`config.mk`:
```
export PLATFORM = asap7
export DESIGN_NAME = uart_rx_param
export DESIGN_NICKNAME = d
export VERILOG_FILES = /design/src/rtl/uart_pkg.sv /design/src/rtl/uart_os_tick.sv /design/src/rtl/uart_rx_param.sv
export SDC_FILE = /design/constraint.sdc
export NUM_CORES = 1
export LEC_CHECK = 0
export ABC_AREA = 1
export BUFFER_PORTS_ARGS = -buffer_cell BUFx2_ASAP7_75t_R
export CAP_MARGIN = 20
export CORE_ASPECT_RATIO = 0.8
export CORE_MARGIN = 0.75
export CORE_UTILIZATION = 25
export CORNER = TC
export CTS_BUF_LIST = BUFx2_ASAP7_75t_R BUFx4_ASAP7_75t_R BUFx8_ASAP7_75t_R
export DETAILED_ROUTE_END_ITERATION = 12
export GPL_ROUTABILITY_DRIVEN = 0
export GPL_TIMING_DRIVEN = 0
export PLACE_DENSITY_LB_ADDON = 0.08
export SYNTH_ARGS = -nofsm -noshare
export SYNTH_HDL_FRONTEND = slang
export SYNTH_SLANG_ARGS = --single-unit
```
`constraint.sdc`:
```
# times in ps, capacitances in fF
create_clock -name clk -period 400 [get_ports clk]
set_input_delay 100 -clock clk [delete_from_list [all_inputs] [get_ports clk]]
set_output_delay 100 -clock clk [all_outputs]
set_load 1 [all_outputs]
```
`src/rtl/uart_pkg.sv`:
```
// Shared definitions for the parameterised UART receiver: FSM state encoding,
// parity mode constants and the 2-of-3 vote helper.
package uart_pkg;

    typedef enum logic [2:0] {
        ST_IDLE,
        ST_START,
        ST_DATA,
        ST_PARITY,
        ST_STOP
    } rx_state_t;

    localparam int PAR_NONE = 0;
    localparam int PAR_EVEN = 1;
    localparam int PAR_ODD  = 2;

    function automatic logic maj3(input logic a, input logic b, input logic c);
        return (a & b) | (a & c) | (b & c);
    endfunction

endpackage

```
`src/rtl/uart_os_tick.sv`:
```
// Sample-tick enable generator: one-cycle tick every CLK_DIV clk cycles
// (constantly high when CLK_DIV is 1).
module uart_os_tick #(
    parameter int CLK_DIV = 1
) (
    input  logic clk,
    input  logic rst,
    output logic tick
);

    localparam int CW = (CLK_DIV > 1) ? $clog2(CLK_DIV) : 1;

    logic [CW-1:0] div_cnt_q, div_cnt_d;

    always_comb begin
        tick      = (div_cnt_q == CW'(CLK_DIV - 1));
        div_cnt_d = tick ? '0 : div_cnt_q + CW'(1);
    end

    always_ff @(posedge clk or posedge rst) begin
        if (rst) begin
            div_cnt_q <= '0;
        end else begin
            div_cnt_q <= div_cnt_d;
        end
    end

endmodule

```
`src/rtl/uart_rx_param.sv`:
```
// Oversampling UART receiver with configurable frame format and a one-deep
// output holding register. Define UART_RX_MAJORITY_EN for 2-of-3 bit voting.
module uart_rx_param
    import uart_pkg::*;
#(
    parameter int DATA_BITS  = 8,
    parameter int PARITY     = 0,
    parameter int STOP_BITS  = 1,
    parameter int OVERSAMPLE = 16,
    parameter int CLK_DIV    = 1
) (
    input  logic                 clk,
    input  logic                 rst,
    input  logic                 rx,
    output logic [DATA_BITS-1:0] dataout,
    output logic                 valid,
    input  logic                 ready,
    output logic                 dataerror,
    output logic                 frameerror,
    output logic                 overrun,
    output logic                 breakdet
);

    localparam int MID = OVERSAMPLE / 2;
    localparam int PW  = $clog2(OVERSAMPLE);

    logic tick;

    uart_os_tick #(.CLK_DIV(CLK_DIV)) u_os_tick (
        .clk  (clk),
        .rst  (rst),
        .tick (tick)
    );

    logic                 rx_meta_q, rx_meta_d;
    logic                 rx_sync_q, rx_sync_d;
    logic                 rx_prev_q, rx_prev_d;
    rx_state_t            state_q, state_d;
    logic [PW-1:0]        phase_q, phase_d;
    logic [3:0]           bit_cnt_q, bit_cnt_d;
    logic                 samp_mid_q, samp_mid_d;
`ifdef UART_RX_MAJORITY_EN
    logic                 samp_early_q, samp_early_d;
`endif
    logic [DATA_BITS-1:0] shift_q, shift_d;
    logic                 par_acc_q, par_acc_d;
    logic                 par_err_q, par_err_d;
    logic                 stop_err_q, stop_err_d;
    logic                 any_high_q, any_high_d;
    logic [DATA_BITS-1:0] dataout_q, dataout_d;
    logic                 valid_q, valid_d;
    logic                 dataerror_q, dataerror_d;
    logic                 frameerror_q, frameerror_d;
    logic                 overrun_q, overrun_d;
    logic                 breakdet_q, breakdet_d;

    logic fall;
    logic bit_val;
    logic stop_err_now;
    logic any_high_now;

    always_comb begin
        rx_meta_d = rx;
        rx_sync_d = rx_meta_q;
        rx_prev_d = rx_sync_q;
        fall      = rx_prev_q & ~rx_sync_q;

        // The bit decision is taken one tick after mid-bit in both builds so
        // that enabling the vote does not change frame latency.
`ifdef UART_RX_MAJORITY_EN
        bit_val = maj3(samp_early_q, samp_mid_q, rx_sync_q);
`else
        bit_val = samp_mid_q;
`endif
        stop_err_now = stop_err_q | ~bit_val;
        any_high_now = any_high_q | bit_val;

        state_d      = state_q;
        phase_d      = phase_q;
        bit_cnt_d    = bit_cnt_q;
        samp_mid_d   = samp_mid_q;
`ifdef UART_RX_MAJORITY_EN
        samp_early_d = samp_early_q;
`endif
        shift_d      = shift_q;
        par_acc_d    = par_acc_q;
        par_err_d    = par_err_q;
        stop_err_d   = stop_err_q;
        any_high_d   = any_high_q;
        dataout_d    = dataout_q;
        valid_d      = valid_q;
        dataerror_d  = dataerror_q;
        frameerror_d = frameerror_q;
        overrun_d    = 1'b0;
        breakdet_d   = 1'b0;

        if (valid_q && ready) begin
            valid_d = 1'b0;
        end

        if (state_q == ST_IDLE) begin
            phase_d   = '0;
            bit_cnt_d = '0;
            if (fall) begin
                state_d    = ST_START;
                par_acc_d  = 1'b0;
                stop_err_d = 1'b0;
                any_high_d = 1'b0;
            end
        end else if (tick) begin
            phase_d = (phase_q == PW'(OVERSAMPLE - 1)) ? '0 : phase_q + PW'(1);
`ifdef UART_RX_MAJORITY_EN
            if (phase_q == PW'(MID - 2)) samp_early_d = rx_sync_q;
`endif
            if (phase_q == PW'(MID - 1)) samp_mid_d = rx_sync_q;
            if (phase_q == PW'(MID)) begin
                case (state_q)
                    ST_START: begin
                        state_d = bit_val ? ST_IDLE : ST_DATA;
                    end
                    ST_DATA: begin
                        shift_d    = {bit_val, shift_q[DATA_BITS-1:1]};
                        par_acc_d  = par_acc_q ^ bit_val;
                        any_high_d = any_high_now;
                        if (bit_cnt_q == 4'(DATA_BITS - 1)) begin
                            bit_cnt_d = '0;
                            state_d   = (PARITY != PAR_NONE) ? ST_PARITY : ST_STOP;
                        end else begin
                            bit_cnt_d = bit_cnt_q + 4'd1;
                        end
                    end
                    ST_PARITY: begin
                        par_err_d  = (par_acc_q ^ bit_val) != (PARITY == PAR_ODD);
                        any_high_d = any_high_now;
                        state_d    = ST_STOP;
                    end
                    ST_STOP: begin
                        if (bit_cnt_q == 4'(STOP_BITS - 1)) begin
                            state_d = ST_IDLE;
                            if (!any_high_now) begin
                                breakdet_d = 1'b1;
                            end else if (!valid_q || ready) begin
                                valid_d      = 1'b1;
                                dataout_d    = shift_q;
                                dataerror_d  = (PARITY != PAR_NONE) && par_err_q;
                                frameerror_d = stop_err_now;
                            end else begin
                                overrun_d = 1'b1;
                            end
                        end else begin
                            stop_err_d = stop_err_now;
                            any_high_d = any_high_now;
                            bit_cnt_d  = bit_cnt_q + 4'd1;
                        end
                    end
                    default: state_d = ST_IDLE;
                endcase
            end
        end
    end

    always_ff @(posedge clk or posedge rst) begin
        if (rst) begin
            rx_meta_q    <= 1'b1;
            rx_sync_q    <= 1'b1;
            rx_prev_q    <= 1'b1;
            state_q      <= ST_IDLE;
            phase_q      <= '0;
            bit_cnt_q    <= '0;
            samp_mid_q   <= 1'b1;
`ifdef UART_RX_MAJORITY_EN
            samp_early_q <= 1'b1;
`endif
            shift_q      <= '0;
            par_acc_q    <= 1'b0;
            par_err_q    <= 1'b0;
            stop_err_q   <= 1'b0;
            any_high_q   <= 1'b0;
            dataout_q    <= '0;
            valid_q      <= 1'b0;
            dataerror_q  <= 1'b0;
            frameerror_q <= 1'b0;
            overrun_q    <= 1'b0;
            breakdet_q   <= 1'b0;
        end else begin
            rx_meta_q    <= rx_meta_d;
            rx_sync_q    <= rx_sync_d;
            rx_prev_q    <= rx_prev_d;
            state_q      <= state_d;
            phase_q      <= phase_d;
            bit_cnt_q    <= bit_cnt_d;
            samp_mid_q   <= samp_mid_d;
`ifdef UART_RX_MAJORITY_EN
            samp_early_q <= samp_early_d;
`endif
            shift_q      <= shift_d;
            par_acc_q    <= par_acc_d;
            par_err_q    <= par_err_d;
            stop_err_q   <= stop_err_d;
            any_high_q   <= any_high_d;
            dataout_q    <= dataout_d;
            valid_q      <= valid_d;
            dataerror_q  <= dataerror_d;
            frameerror_q <= frameerror_d;
            overrun_q    <= overrun_d;
            breakdet_q   <= breakdet_d;
        end
    end

    assign dataout    = dataout_q;
    assign valid      = valid_q;
    assign dataerror  = dataerror_q;
    assign frameerror = frameerror_q;
    assign overrun    = overrun_q;
    assign breakdet   = breakdet_q;

endmodule

```
== Word-level counts from Yosys, hierarchy flattened ==
Index checks and enable logic that the tools add are counted.
Word-level totals
  input bits: 4
  output and inout bits: 13
  logic and storage cells: 107
  register bits: 38
Cells by class
  bitwise operators: 7
  add/sub/neg operators: 3
  muxes and demuxes: 50
  reductions and logical operators: 17
  equal/unequal tests: 14
Operators with widths (count)
  1-bit 2-to-1 mux: 32
  4-bit 2-to-1 mux: 8
  3-bit 2-to-1 mux: 6
  5-bit AND reduction: 3
  3-bit one-hot mux with 4 select lines: 1
  3-bit != test (second input constant): 3
  4-bit by 1-bit adder with 4-bit output (second input constant): 2
  4-bit by 3-bit == test with 1-bit output (second input constant): 2
  4-bit == test (second input constant): 2
  4-bit one-hot mux with 2 select lines: 1
  4-bit AND reduction: 2
  7-bit AND reduction: 1
  3-bit by 2-bit == test with 1-bit output (second input constant): 2
  2-bit != test (second input constant): 3
  3-bit nonzero test: 2
  4-bit zero test: 1
  1-bit inverter: 4
  2-bit nonzero test: 2
  3-bit by 1-bit == test with 1-bit output (second input constant): 1
  3-bit == test (second input constant): 1
  3-bit zero test: 1
  3-bit AND reduction: 1
  2-bit 2-to-1 mux: 1
  1-bit bitwise OR: 2
  other kinds (7): 7

== Depth between registers and ports, before layout ==
Gate-level depths: netlist of the first run.
  word-level depth: 9
  mapped depth: 8
  gate-level depth less buffers: 7

== Modules after synthesis ==
From an unflattened synthesis of the first run, not the netlist that was laid out.
Second synthesis, totals
  cells, all modules: 241
  area total of the unflattened synthesis: 34.248 um2
Modules (own cells, without submodules)
  uart_rx_param: seq. area each 14.026 um2, instances 1, cells each 239, area an instance 34.132 um2
  uart_os_tick: seq. area each 0.000 um2, instances 1, cells each 2, area an instance 0.117 um2

== Least setup slack after synthesis of the first run ==
OpenSTA, ideal clock, no wires.
  path kind: register to register
  start point: reg state_q[2]
  end point: reg state_q[0]
  path slack: 135.3 ps
  period minus slack after synthesis: 264.7 ps
  data required time: 376.2 ps
  setup time: 23.8 ps
  buffers on the path: 0
  stages on the path, launching flop included: 7
  data arrival time: 240.9 ps
  cell sequence: DFFASRHQNx1 > NAND3x2 > INVx2 > NAND2x1 > NAND2x1 > NOR2x1 > OAI21x1
On the way
  word-level cells in the longest chain between the ends: 5
RTL lines
  start: declaration: line uart_rx_param.sv:38  | rx_state_t state_q, state_d;
  start signal: assignment: line uart_rx_param.sv:189  | state_q <= state_d;
  3-bit == test, or another cell as far along: line uart_rx_param.sv:117  | case (state_q)
  3-bit one-hot mux with 4 select lines: line uart_rx_param.sv:117
  3-bit 2-to-1 mux: line uart_rx_param.sv:116  | if (phase_q == PW'(MID)) begin
  3-bit 2-to-1 mux: line uart_rx_param.sv:110  | end else if (tick) begin
  3-bit 2-to-1 mux: line uart_rx_param.sv:101  | if (state_q == ST_IDLE) begin
Parallel ways exist; a longest one is shown, timed or not. The select of a mux whose other input is x is not followed.
A chain may end at the register's enable or synchronous reset.

== Worst setup path after layout of the first run ==
  start point: reg state_q[2]
  end point: reg any_high_q
On the way
  word-level cells in the longest chain between the ends: 6
RTL lines
  3-bit by 2-bit == test with 1-bit output (on tied branches)
  2-bit OR reduction (no source line)
  1-bit one-hot mux with 2 select lines: line uart_rx_param.sv:117
  1-bit 2-to-1 mux: line uart_rx_param.sv:116
  1-bit 2-to-1 mux: line uart_rx_param.sv:110
  1-bit 2-to-1 mux: line uart_rx_param.sv:101
  end signal: assignment: line uart_rx_param.sv:200  | any_high_q <= any_high_d;
  end: declaration: line uart_rx_param.sv:49  | logic any_high_q, any_high_d;
Parallel ways exist; a longest one is shown, timed or not. The select of a mux whose other input is x is not followed.

==> results of run 1 <==
## final cells by class
| cell class | count | area, um2 | area share [%] |
|---|---|---|---|
| repair buffers | 16 | 1.41 | 3.78 |
| multi-input cells | 136 | 14.2 | 37.9 |
| plain buffers | 7 | 1.18 | 3.16 |
| inverters | 43 | 1.98 | 5.31 |
| flip-flops and latches | 37 | 14.0 | 37.5 |
| clock inverters | 1 | 0.0729 | 0.195 |
| well taps | 72 | 2.10 | 5.62 |
| clock buffers | 7 | 0.758 | 2.03 |
| tie cells | 38 | 1.66 | 4.45 |
## per-layer routing
| layer | GRT usage [%] | share of wire, % | up-vias |
|---|---|---|---|
| M7 | 0 | 0 | - |
| M6 | 0 | 0 | 0 |
| M5 | 1.01 | 1.5 | 0 |
| M4 | 1.76 | 5.8 | 10 |
| M3 | 6.76 | 39 | 44 |
| M2 | 11.7 | 53 | 1044 |
| M1 | - | - | 760 |
## stage by stage
step | power [mW] | setup WS (ps) | hold slack, ps | util (%) | cell area [um2]
after floorplan | 0.307 | 135 | 46.6 | - | 33.0
after global placement | 0.331 | 80.6 | 46.8 | 29.7 | 36.2
after detailed placement | 0.331 | 101 | 47.4 | 30.0 | 36.5
after CTS | 0.403 | 103 | 41.4 | 30.7 | 37.4
after global routing | 0.419 | 89.3 | 39.7 | 30.7 | 37.4
final | 0.398 | 107 | 43.3 | 30.7 | 37.4
## worst max-delay path by stage
stage | from | end | slack [ps]
floorplan | state_q[2]$_DFFE_PP0P_ | state_q[0]$_DFFE_PP0P_ | 135
global placement | rst | bit_val$_DFFE_PP1P_ | 81
detailed placement | state_q[2]$_DFFE_PP0P_ | bit_cnt_q[0]$_DFFE_PP0P_ | 101
CTS | state_q[2]$_DFFE_PP0P_ | any_high_q$_DFFE_PP0P_ | 103
global route | state_q[2]$_DFFE_PP0P_ | state_q[2]$_DFFE_PP0P_ | 89
finish | state_q[2]$_DFFE_PP0P_ | any_high_q$_DFFE_PP0P_ | 107
## critical path: stages (launching register included)
cell         delay [ps]
DFFASRHQNx1         102
NAND3x2              41
INVx2                37
NAND2x1              24
NAND2x1              37
AOI21x1              19
NOR2x1               13
## cell usage in the layout (no fill, tap or decap), drive strengths merged, types with 5 or more instances in the layout
cell and n:
NAND2 47, INV 44, DFFASRHQN 37, TIEHI 37, BUF 30, NOR2 25, AO21 18, OAI21 15
NAND3 13, AND3 5
## where the power goes
part / internal (mW) / leakage [nW] / switching [mW] / total (mW)
clock: 0.0344 / 0.981 / 0.0371 / 0.0715
combinational: 0.0774 / 19.6 / 0.139 / 0.216
sequential: 0.0921 / 5.47 / 0.0176 / 0.110
## cells by family (layout without fill, tap and decap cells)
logic type             after synthesis  in the layout  synth area share (%)
AND/OR/NAND/NOR                    100            100                  33.3
buffers and inverters               50             74                  10.0
flip-flops                          37             37                  44.6
AO/OA/AOI/OAI                       36             36                  11.8
other                                2             38                 0.278
## flip-flops by register name, indices dropped and copies added (netlist names), 3 cells and up
register	cells
phase_q	4
shift_q	8
state_q	3
dataout	8
bit_cnt_q	4
==> impl_results.md, run 1 <==
* RSZ-0062 raised after global routing: false
* CP arrival at 334 ps
* Hold buffers post-CTS at 0
* Routed WL at 519 um
* Clock Sinks at 37
* First-pass GRT wire length at 858 um
* Chip width at 14.0 um
* Post-synth top area share at 44.6%
* Minimum clock period at ~300 ps
* Total length of routed M3 wires at 205 um
* Pwr Density at 10600 mW/mm2
* WL M2 at around 280 um
* Worst R2R Setup Slack at 107 ps
* Mean post-synth cell area at 0.140 um2
* I/O pins at 17
* TritonRoute pass-1 iters at 2
* Nets at 288
* Core region area at roughly 120 um2
* Die Height at 11.5 um
* Synth cell types at 28
* Reg-to-Reg End: any_high_q$_DFFE_PP0P_
* Most frequent cell after synthesis: NAND2x1
* Reg2reg start: state_q[2]$_DFFE_PP0P_
* Max Slew Vio Count at 0
* Synth Cell Area at 31.4 um2
* Via count at 1858
* Final worst path period share at 73.3%
* Worst-Margin Slew at 103 ps
* Post-Layout Cell Count at roughly 360
* HP Class: primary input to flip-flop
* Initial DRC count at 43
* Total CTS buffers at 5
* Leakage at 26.1 nW
* Detail Route Antenna Nets at 0
* Total congestion overflow at 0
* Max-cap violations at 0
* Root buffer cell: BUFx4
* Via density at 5.20
* Clock buffer depth at 2
* Worst Hold End: rx_meta_q$_DFF_PP1_
* Relative slew slack at 67.9%
* Largest net degree at the start of global routing at 27
* M4 wire length at 30 um
* Clock Latency Late Sink at 56 ps
* Peak supply drop at about 2.6 mV
* Max Freq at 3410 MHz
* Worst hold stages at 1
* Die ar. at ~160 um2
* Setup tns final at 0 ps
* Vias in the first global route at 1683
* Hpwl dp at 385 um
* # H-tree levels at 2
* Worst EP required at 441 ps
* Share of layout cells above drive strength 1 at 19.3%
* Wire per inst at 1.45 um
* All-Layer GR Usage at 4.28%
* Yosys reg bits at 37
* Post-synth top area cell: DFFASRHQNx1
* CP startpoint kind: flip-flop
* FILL cells at roughly 590
* Post-CTS setup buffers at 0
* Ys Warns at 1
* Critical Path Sink Type: flip-flop
* Synthesis-to-finish area growth at 18.9%
* Worst-path maximum fanout at 10
* Synth top cells by count: NAND2x1 (44), INVx1 (40), DFFASRHQNx1 (37), NOR2x1 (21), AO21x1 (16)
* # diodes at 0
* Sequential share of the synthesized area at around 45%
* CTS resizes at 0
* Post-synthesis async set-or-reset flop share at 100%
* Worst hold start: rx
* Post-route DRC at 0
* Placed cells at 349
* WS Path Type: flip-flop to flip-flop
* Synth area leaders: DFFASRHQNx1 (45%), NAND2x1 (12%), NAND3x1 (6.1%)
* Clock transition at path regs at 23 ps
* Most frequently used flop master after synthesis: DFFASRHQNx1
* FF-to-FF path depth at 6
* IO buf count at 15
* Clock Skew at 3.40 ps
* Run status: complete, no violations
* Post-Synthesis Cells at 225
* Site Rows at 36
* Final Setup Violations at 0
* Endpoints failing hold at 0
* TritonCTS clock tree: done
* Initial Util at 25.8%
(Power assumes the default switching activity.)
==> inputs of run 2 (changes only) <==
- ABC_AREA: 1 -> 0
- clock period: 400 -> 270 ps (I/O delays scaled with it)
==> run 2 against run 1 <==
  * Via count fell by 9.3%
  * Clock-buffer cell count fell by 2
  * Sequential share of layout area rose by 3.8 points
  * Worst hold slack got worse by 33 ps
  * Synthesized cell count fell by 23%
  * Clock power rose by 33%
  * Sequential cell count did not move
  * Cell area fell by 9.1%
==> impl_results.md, run 2 <==
* Run status: complete, no violations
* Clock transition at path regs at 23 ps
* All-Layer GR Usage at 4.53%
* Total congestion overflow at 0
* Post-synth top area cell: DFFASRHQNx1
* WS Path Type: flip-flop to flip-flop
* Comb power frac at 43.5%
* Final worst path period share at 97.6%
* Worst R2R Setup Slack at 7 ps
* Most frequent cells in the layout: DFFASRHQNx1 (37), TIEHIx1 (37), INVx1 (24)
* Vias in the first global route at 1568
* Clock buffer depth at 2
* Hold buffers post-CTS at 0
* Flop pwr share at 39.9%
* Worst hold start: rx
* Share of layout cells above drive strength 1 at 36.8%
* Post-synthesis async set-or-reset flop share at 100%
* Worst EP required at 312 ps
* Max-cap violations at 0
* TritonRoute pass-1 iters at 3
* Most frequently used flop master after synthesis: DFFASRHQNx1
* Relative slew slack at 73.4%
* Int Pwr at 354 uW
* Sw frac at a little under two fifths
* I/O pins at 17
* Via density at 5.35
* CP arrival at between 300 and 400 ps
* HP Class: primary input to flip-flop
* Most frequent cell after synthesis: DFFASRHQNx1
* Post-synth top area share at 51.7%
* Final Worst Setup Slack at 6.57 ps
* Chip width at 13.1 um
* Reg-to-Reg End: state_q[1]$_DFFE_PP0P_
* Overall Power at 571 uW
* Synth cell types at 36
* Yosys reg bits at 37
* Root buffer cell: BUFx4
* Endpoints failing hold at 0
* Final Setup Violations at 0
* TritonCTS clock tree: done
* Clock Sinks at 37
* Peak supply drop at 2.52 mV
* Clock power share at 16.6%
* Initial DRC count at 44
* Max Freq at 3800 MHz
* Clock Skew at approximately 3.9 ps
* Reg2reg start: state_q[2]$_DFFE_PP0P_
* Psw at 217 uW
* Synth Cell Area at ~27 um2
* Worst slack, placed at -12.9 ps
* RSZ-0062 raised after global routing: false
* Pwr Density at 16800 mW/mm2
* Worst-Margin Slew at 85.2 ps
* Initial Util at 25.4%
* Synthesis-to-finish area growth at 25.3%
* Routed WL at 487 um
* CP startpoint kind: flip-flop
* Nets at 250
* Worst Hold End: rx_meta_q$_DFF_PP1_
* First-pass GRT wire length at approximately 770 um
* Via count at 1686
* Placed cells at 294
* # H-tree levels at 2
* Worst-path maximum fanout at 5
* Max Slew Vio Count at 0
* Hpwl dp at ~350 um
* Critical path launch point: state_q[2]$_DFFE_PP0P_
* Site Rows at 34
* Ys Warns at 1
* Post-Synthesis Cells at 174
* Detail Route Antenna Nets at 0
* Post-route DRC at 0
* Sequential share of the synthesized area at 51.7%
* Minimum clock period at 263 ps
* Leakage at 26.8 nW
* # diodes at 0
* Critical Path Sink Type: flip-flop
* FF-to-FF path depth at 6
* Die ar. at 142 um2
* Wire per inst at 1.55 um
* Largest net degree at the start of global routing at 23
* Synth area leaders: DFFASRHQNx1 (52%), AND2x2 (4.8%), AOI21x1 (4.3%)
* Synth top cells by count: DFFASRHQNx1 (37), INVx1 (25), AND2x2 (15), NAND2x1 (13), OA21x2 (11)
* IO buf count at 15
* Total CTS buffers at 5
* Mean post-synth cell area at 0.156 um2
* Worst hold stages at 1
* Die Height at 10.8 um
* Post-Layout Cell Count at 315
* Clock Latency Late Sink at 57 ps
* Core region area at 107 um2
run 2: cell count changes after synthesis, moves of 11 or more:
cell	delta
AO21x1	-11
NAND2x1	-31
NAND3x1	-11
INVx1	-15
AND2x2	+11
OAI21x1	-14
NOR2x1	-16
run 2: logic make-up (layout without fill, tap and decap cells):
family / count (synthesis) / in the layout / synth area share, %
AOI/OAI and AO/OA: 36 / 36 / 14.6
DFF: 37 / 37 / 51.7
other: 2 / 38 / 0.323
buffers and inverters: 35 / 72 / 8.50
xor gates and xnor gates: 2 / 2 / 1.18
and+or+nand+nor: 62 / 62 / 23.6
run 2: worst max path at each step:
stage	to
floorplan	frameerror$_DFFE_PP0P_
global placement	dataout[3]$_DFFE_PP0P_
detailed placement	dataout[2]$_DFFE_PP0P_
CTS	dataout[3]$_DFFE_PP0P_
global route	dataout[2]$_DFFE_PP0P_
finish	state_q[1]$_DFFE_PP0P_
run 2: power groups by stage:
stage	Clock (mW)	Combinational, mW	Sequential, mW
finish	0.0948	0.248	0.228
CTS	0.0996	0.233	0.229
global placement	0	0.220	0.237
global route	0.105	0.261	0.232
detailed placement	0	0.222	0.237
floorplan	0	0.188	0.232
run 2: per-stage QoR:
step / utilization (%) / setup TNS (ps) / hold slack, ps / instance area [um2]
2_1_floorplan: - / 0 / 46.6 / 28.7
3_3_place_gp: 29.8 / -164 / 47.0 / 31.8
3_5_place_dp: 30.1 / -111 / 47.3 / 32.0
4_1_cts: 31.1 / 0 / 8.21 / 33.1
5_1_grt: 31.9 / 0 / 6.22 / 34.0
6_report: 31.9 / 0 / 10.4 / 34.0
run 2: critical path: stages (launching register included):
cell and delay [ps]:
DFFASRHQNx1 79, BUFx6f 27, AND3x4 30, AND3x2 36, AO21x1 26, AND4x1 33, AO21x2 18
run 2: layout make-up:
| type | count | area, um2 |
|---|---|---|
| fillers | 534 | 72.6 |
| flip-flops and latches | 37 | 14.0 |
| multi-input cells | 100 | 10.7 |
| repair buffers | 29 | 2.55 |
| well taps | 68 | 1.98 |
| tie cells | 38 | 1.66 |
| inverters | 26 | 1.17 |
| plain buffers | 9 | 1.15 |
| clock buffers | 5 | 0.510 |
| clock inverters | 3 | 0.204 |
run 2: layer usage:
layer	routed length [um]	part of all wire, %	global-route usage, %	vias to the layer above
M2	242	50	11.2	954
M5	11	2.3	1.52	0
M4	21	4.3	1.88	15
M1	-	-	-	670
M7	0	0	0	-
M3	212	44	7.66	47
M6	0	0	0	0
run 2: timing repair:
item | CTS | global route
setup buffers | 4 | 9
endpoints found under the setup margin | 10 | 11
resized for setup | 0 | 1
pin swaps | 0 | 2
==> inputs of run 3 (changes only) <==
- CORE_ASPECT_RATIO: 0.8 -> 1.25
- CTS_CLUSTER_DIAMETER: default -> 5
==> run 3 against run 2 <==
  * Via count rose by 1.5%
  * Clock-buffer cell count increased by 2
  * Sequential cell count unchanged
  * Non-clock buffer count fell by 3
  * Critical path type unchanged
  * Critical path depth is the same
  * Clock power increased by 8%
  * Register-to-register slack barely moved
  * Critical endpoint is now dataout[6]$_DFFE_PP0P_
  * Largest cell class unchanged
  * Utilization up 0.67 points
  * Worst hold slack barely moved
  * First-iteration DRC count grew 18%
  * Clock skew down 0.83 ps
==> impl_results.md, run 3 (synthesis gave the netlist of run 2 again) <==
* Clock transition at path regs at 22 ps
* Initial Util at between 20% and 30%
* Worst-Margin Slew at 85.7 ps
* Hold buffers post-CTS at 0
* All-Layer GR Usage at 4.42%
* GR peak layer: M2
* # H-tree levels at 2
* HP Class: primary input to flip-flop
* Largest net degree at the start of global routing at 23
* Critical Path Sink Type: flip-flop
* Minimum clock period at 265 ps
* First-pass GRT wire length at between 700 and 800 um
* M2 global-route usage at 9.24%
* Detail Route Antenna Nets at 0
* Root buffer cell: BUFx4
* WS Path Type: flip-flop to flip-flop
* Wire per inst at around 1.4 um
* Max Slew Vio Count at 0
* IO buf count at 15
* Total congestion overflow at 0
* Sequential cell area at 14.0 um2
* Endpoints failing hold at 0
* # diodes at 0
* Synthesis-to-finish area growth at 26.4%
* Max-cap violations at 0
* Nets at 247
* M3 GRT Util at a little under a tenth
* Via count at 1712
* Final Setup Violations at 0
* Leakage at 26.1 nW
* Relative slew slack at 73.2%
* FF-to-FF path depth at 6
* Reg-to-Reg End: dataout[6]$_DFFE_PP0P_
* Worst EP required at a little over 300 ps
* Site Rows at 42
* Most frequent cells in the layout: DFFASRHQNx1 (37), TIEHIx1 (37), INVx1 (24)
* Multi-input logic area at approximately 11 um2
* Final Core Density at 32.5%
* Worst hold start: rx
* Worst R2R Setup Slack at a little over 5 ps
* FILL cells at 519
* Core region area at 105 um2
* Total CTS buffers at 5
* Final worst path period share at 98.1%
* Clock Sinks at 37
* Peak supply drop at 2.99 mV
* Chip width at between 10 and 15 um
* Max Freq at between 3000 and 4000 MHz
* CP startpoint kind: flip-flop
* CP arrival at 304 ps
* Share of layout cells above drive strength 1 at 35.8%
* Routed WL at 471 um
* Worst hold stages at 1
* Die Height at 13.1 um
* Hold slack at 10.4 ps
* Initial DRC count at 52
* M4 global-route usage at 1.50%
* Clock Latency Late Sink at 56 ps
* Run status: complete, no violations
* Worst-path maximum fanout at 10
* Hpwl dp at about 330 um
* I/O pins at 17
* TritonRoute pass-1 iters at 3
* Clock Skew at 3.09 ps
* TritonCTS clock tree: done
* Worst Hold End: rx_meta_q$_DFF_PP1_
* Critical path launch point: bit_cnt_q[2]$_DFFE_PP0P_
* Reg2reg start: bit_cnt_q[2]$_DFFE_PP0P_
* Vias in the first global route at 1536
* Die ar. at 142 um2
* Post-route DRC at 0
* Via density at 5.24
* Clock buffer depth at 2
* Pwr Density at 17000 mW/mm2
==> run 3: cell types whose count changed in the layout (fill, tap and decap cells not counted) <==
cell / before / now
BUFx3: 13 / 10
INVx3: 2 / 0
INVx2: 3 / 2
BUFx12f: 2 / 1
BUFx16f: 0 / 1
BUFx2: 18 / 19
BUFx8: 0 / 1
==> run 3: routing by layer <==
layer	vias up	routed length [um]	part of all wire (%)
M7	-	0	0
M6	0	0	0
M5	0	12	2.5
M4	16	19	4.0
M3	45	254	54
M2	988	185	39
M1	663	-	-
==> run 3: final cells by class <==
type / count / area share (%)
clock buffers: 7 / 2.21
plain buffers: 9 / 3.53
tie cells: 38 / 4.85
inverters: 26 / 3.40
repair buffers: 26 / 6.68
well taps: 84 / 7.15
flip-flops and latches: 37 / 40.9
multi-input cells: 100 / 31.2
==> run 3: power by group <==
part           leakage, nW  switching, mW  internal (mW)  total [mW]
Combinational         19.6          0.119          0.134       0.253
Sequential            5.66         0.0406          0.188       0.228
Clock                0.904         0.0529         0.0496       0.102
==> run 3: worst max path at each step <==
stage | to | cells past startpoint
2_1_floorplan | frameerror$_DFFE_PP0P_ | 6
3_3_place_gp | rx_meta_q$_DFF_PP1_ | 2
3_5_place_dp | dataout[6]$_DFFE_PP0P_ | 6
4_1_cts | dataout[7]$_DFFE_PP0P_ | 8
5_1_grt | dataout[6]$_DFFE_PP0P_ | 7
6_report | dataout[6]$_DFFE_PP0P_ | 6
==> run 3: stage by stage <==
stage               setup slack (ps)  power (mW)  TNS (ps)  cells  instance area (um2)
CTS                             2.02       0.567         0    320                 33.6
finish                          5.19       0.584         0    327                 34.3
global placement               -14.2       0.457      -147    309                 32.2
floorplan                       8.23       0.420         0    210                 28.7
global route                  -0.988       0.611    -0.988    327                 34.3
detailed placement             -9.16       0.457     -76.0    310                 32.6
==> run 3: repair_timing <==
item                                    4_1_cts  5_1_grt
setup buffers                                 3        7
resized for setup                             0        2
pin swaps                                     0        2
endpoints found under the setup margin       10       13
==> run 3: critical path, cell delays in order, from the launching register on <==
cell and delay, ps:
DFFASRHQNx1 71, AND4x2 46, AND3x4 31, AND3x1 28
BUFx6f 25, BUFx12f 22, OA21x2 22
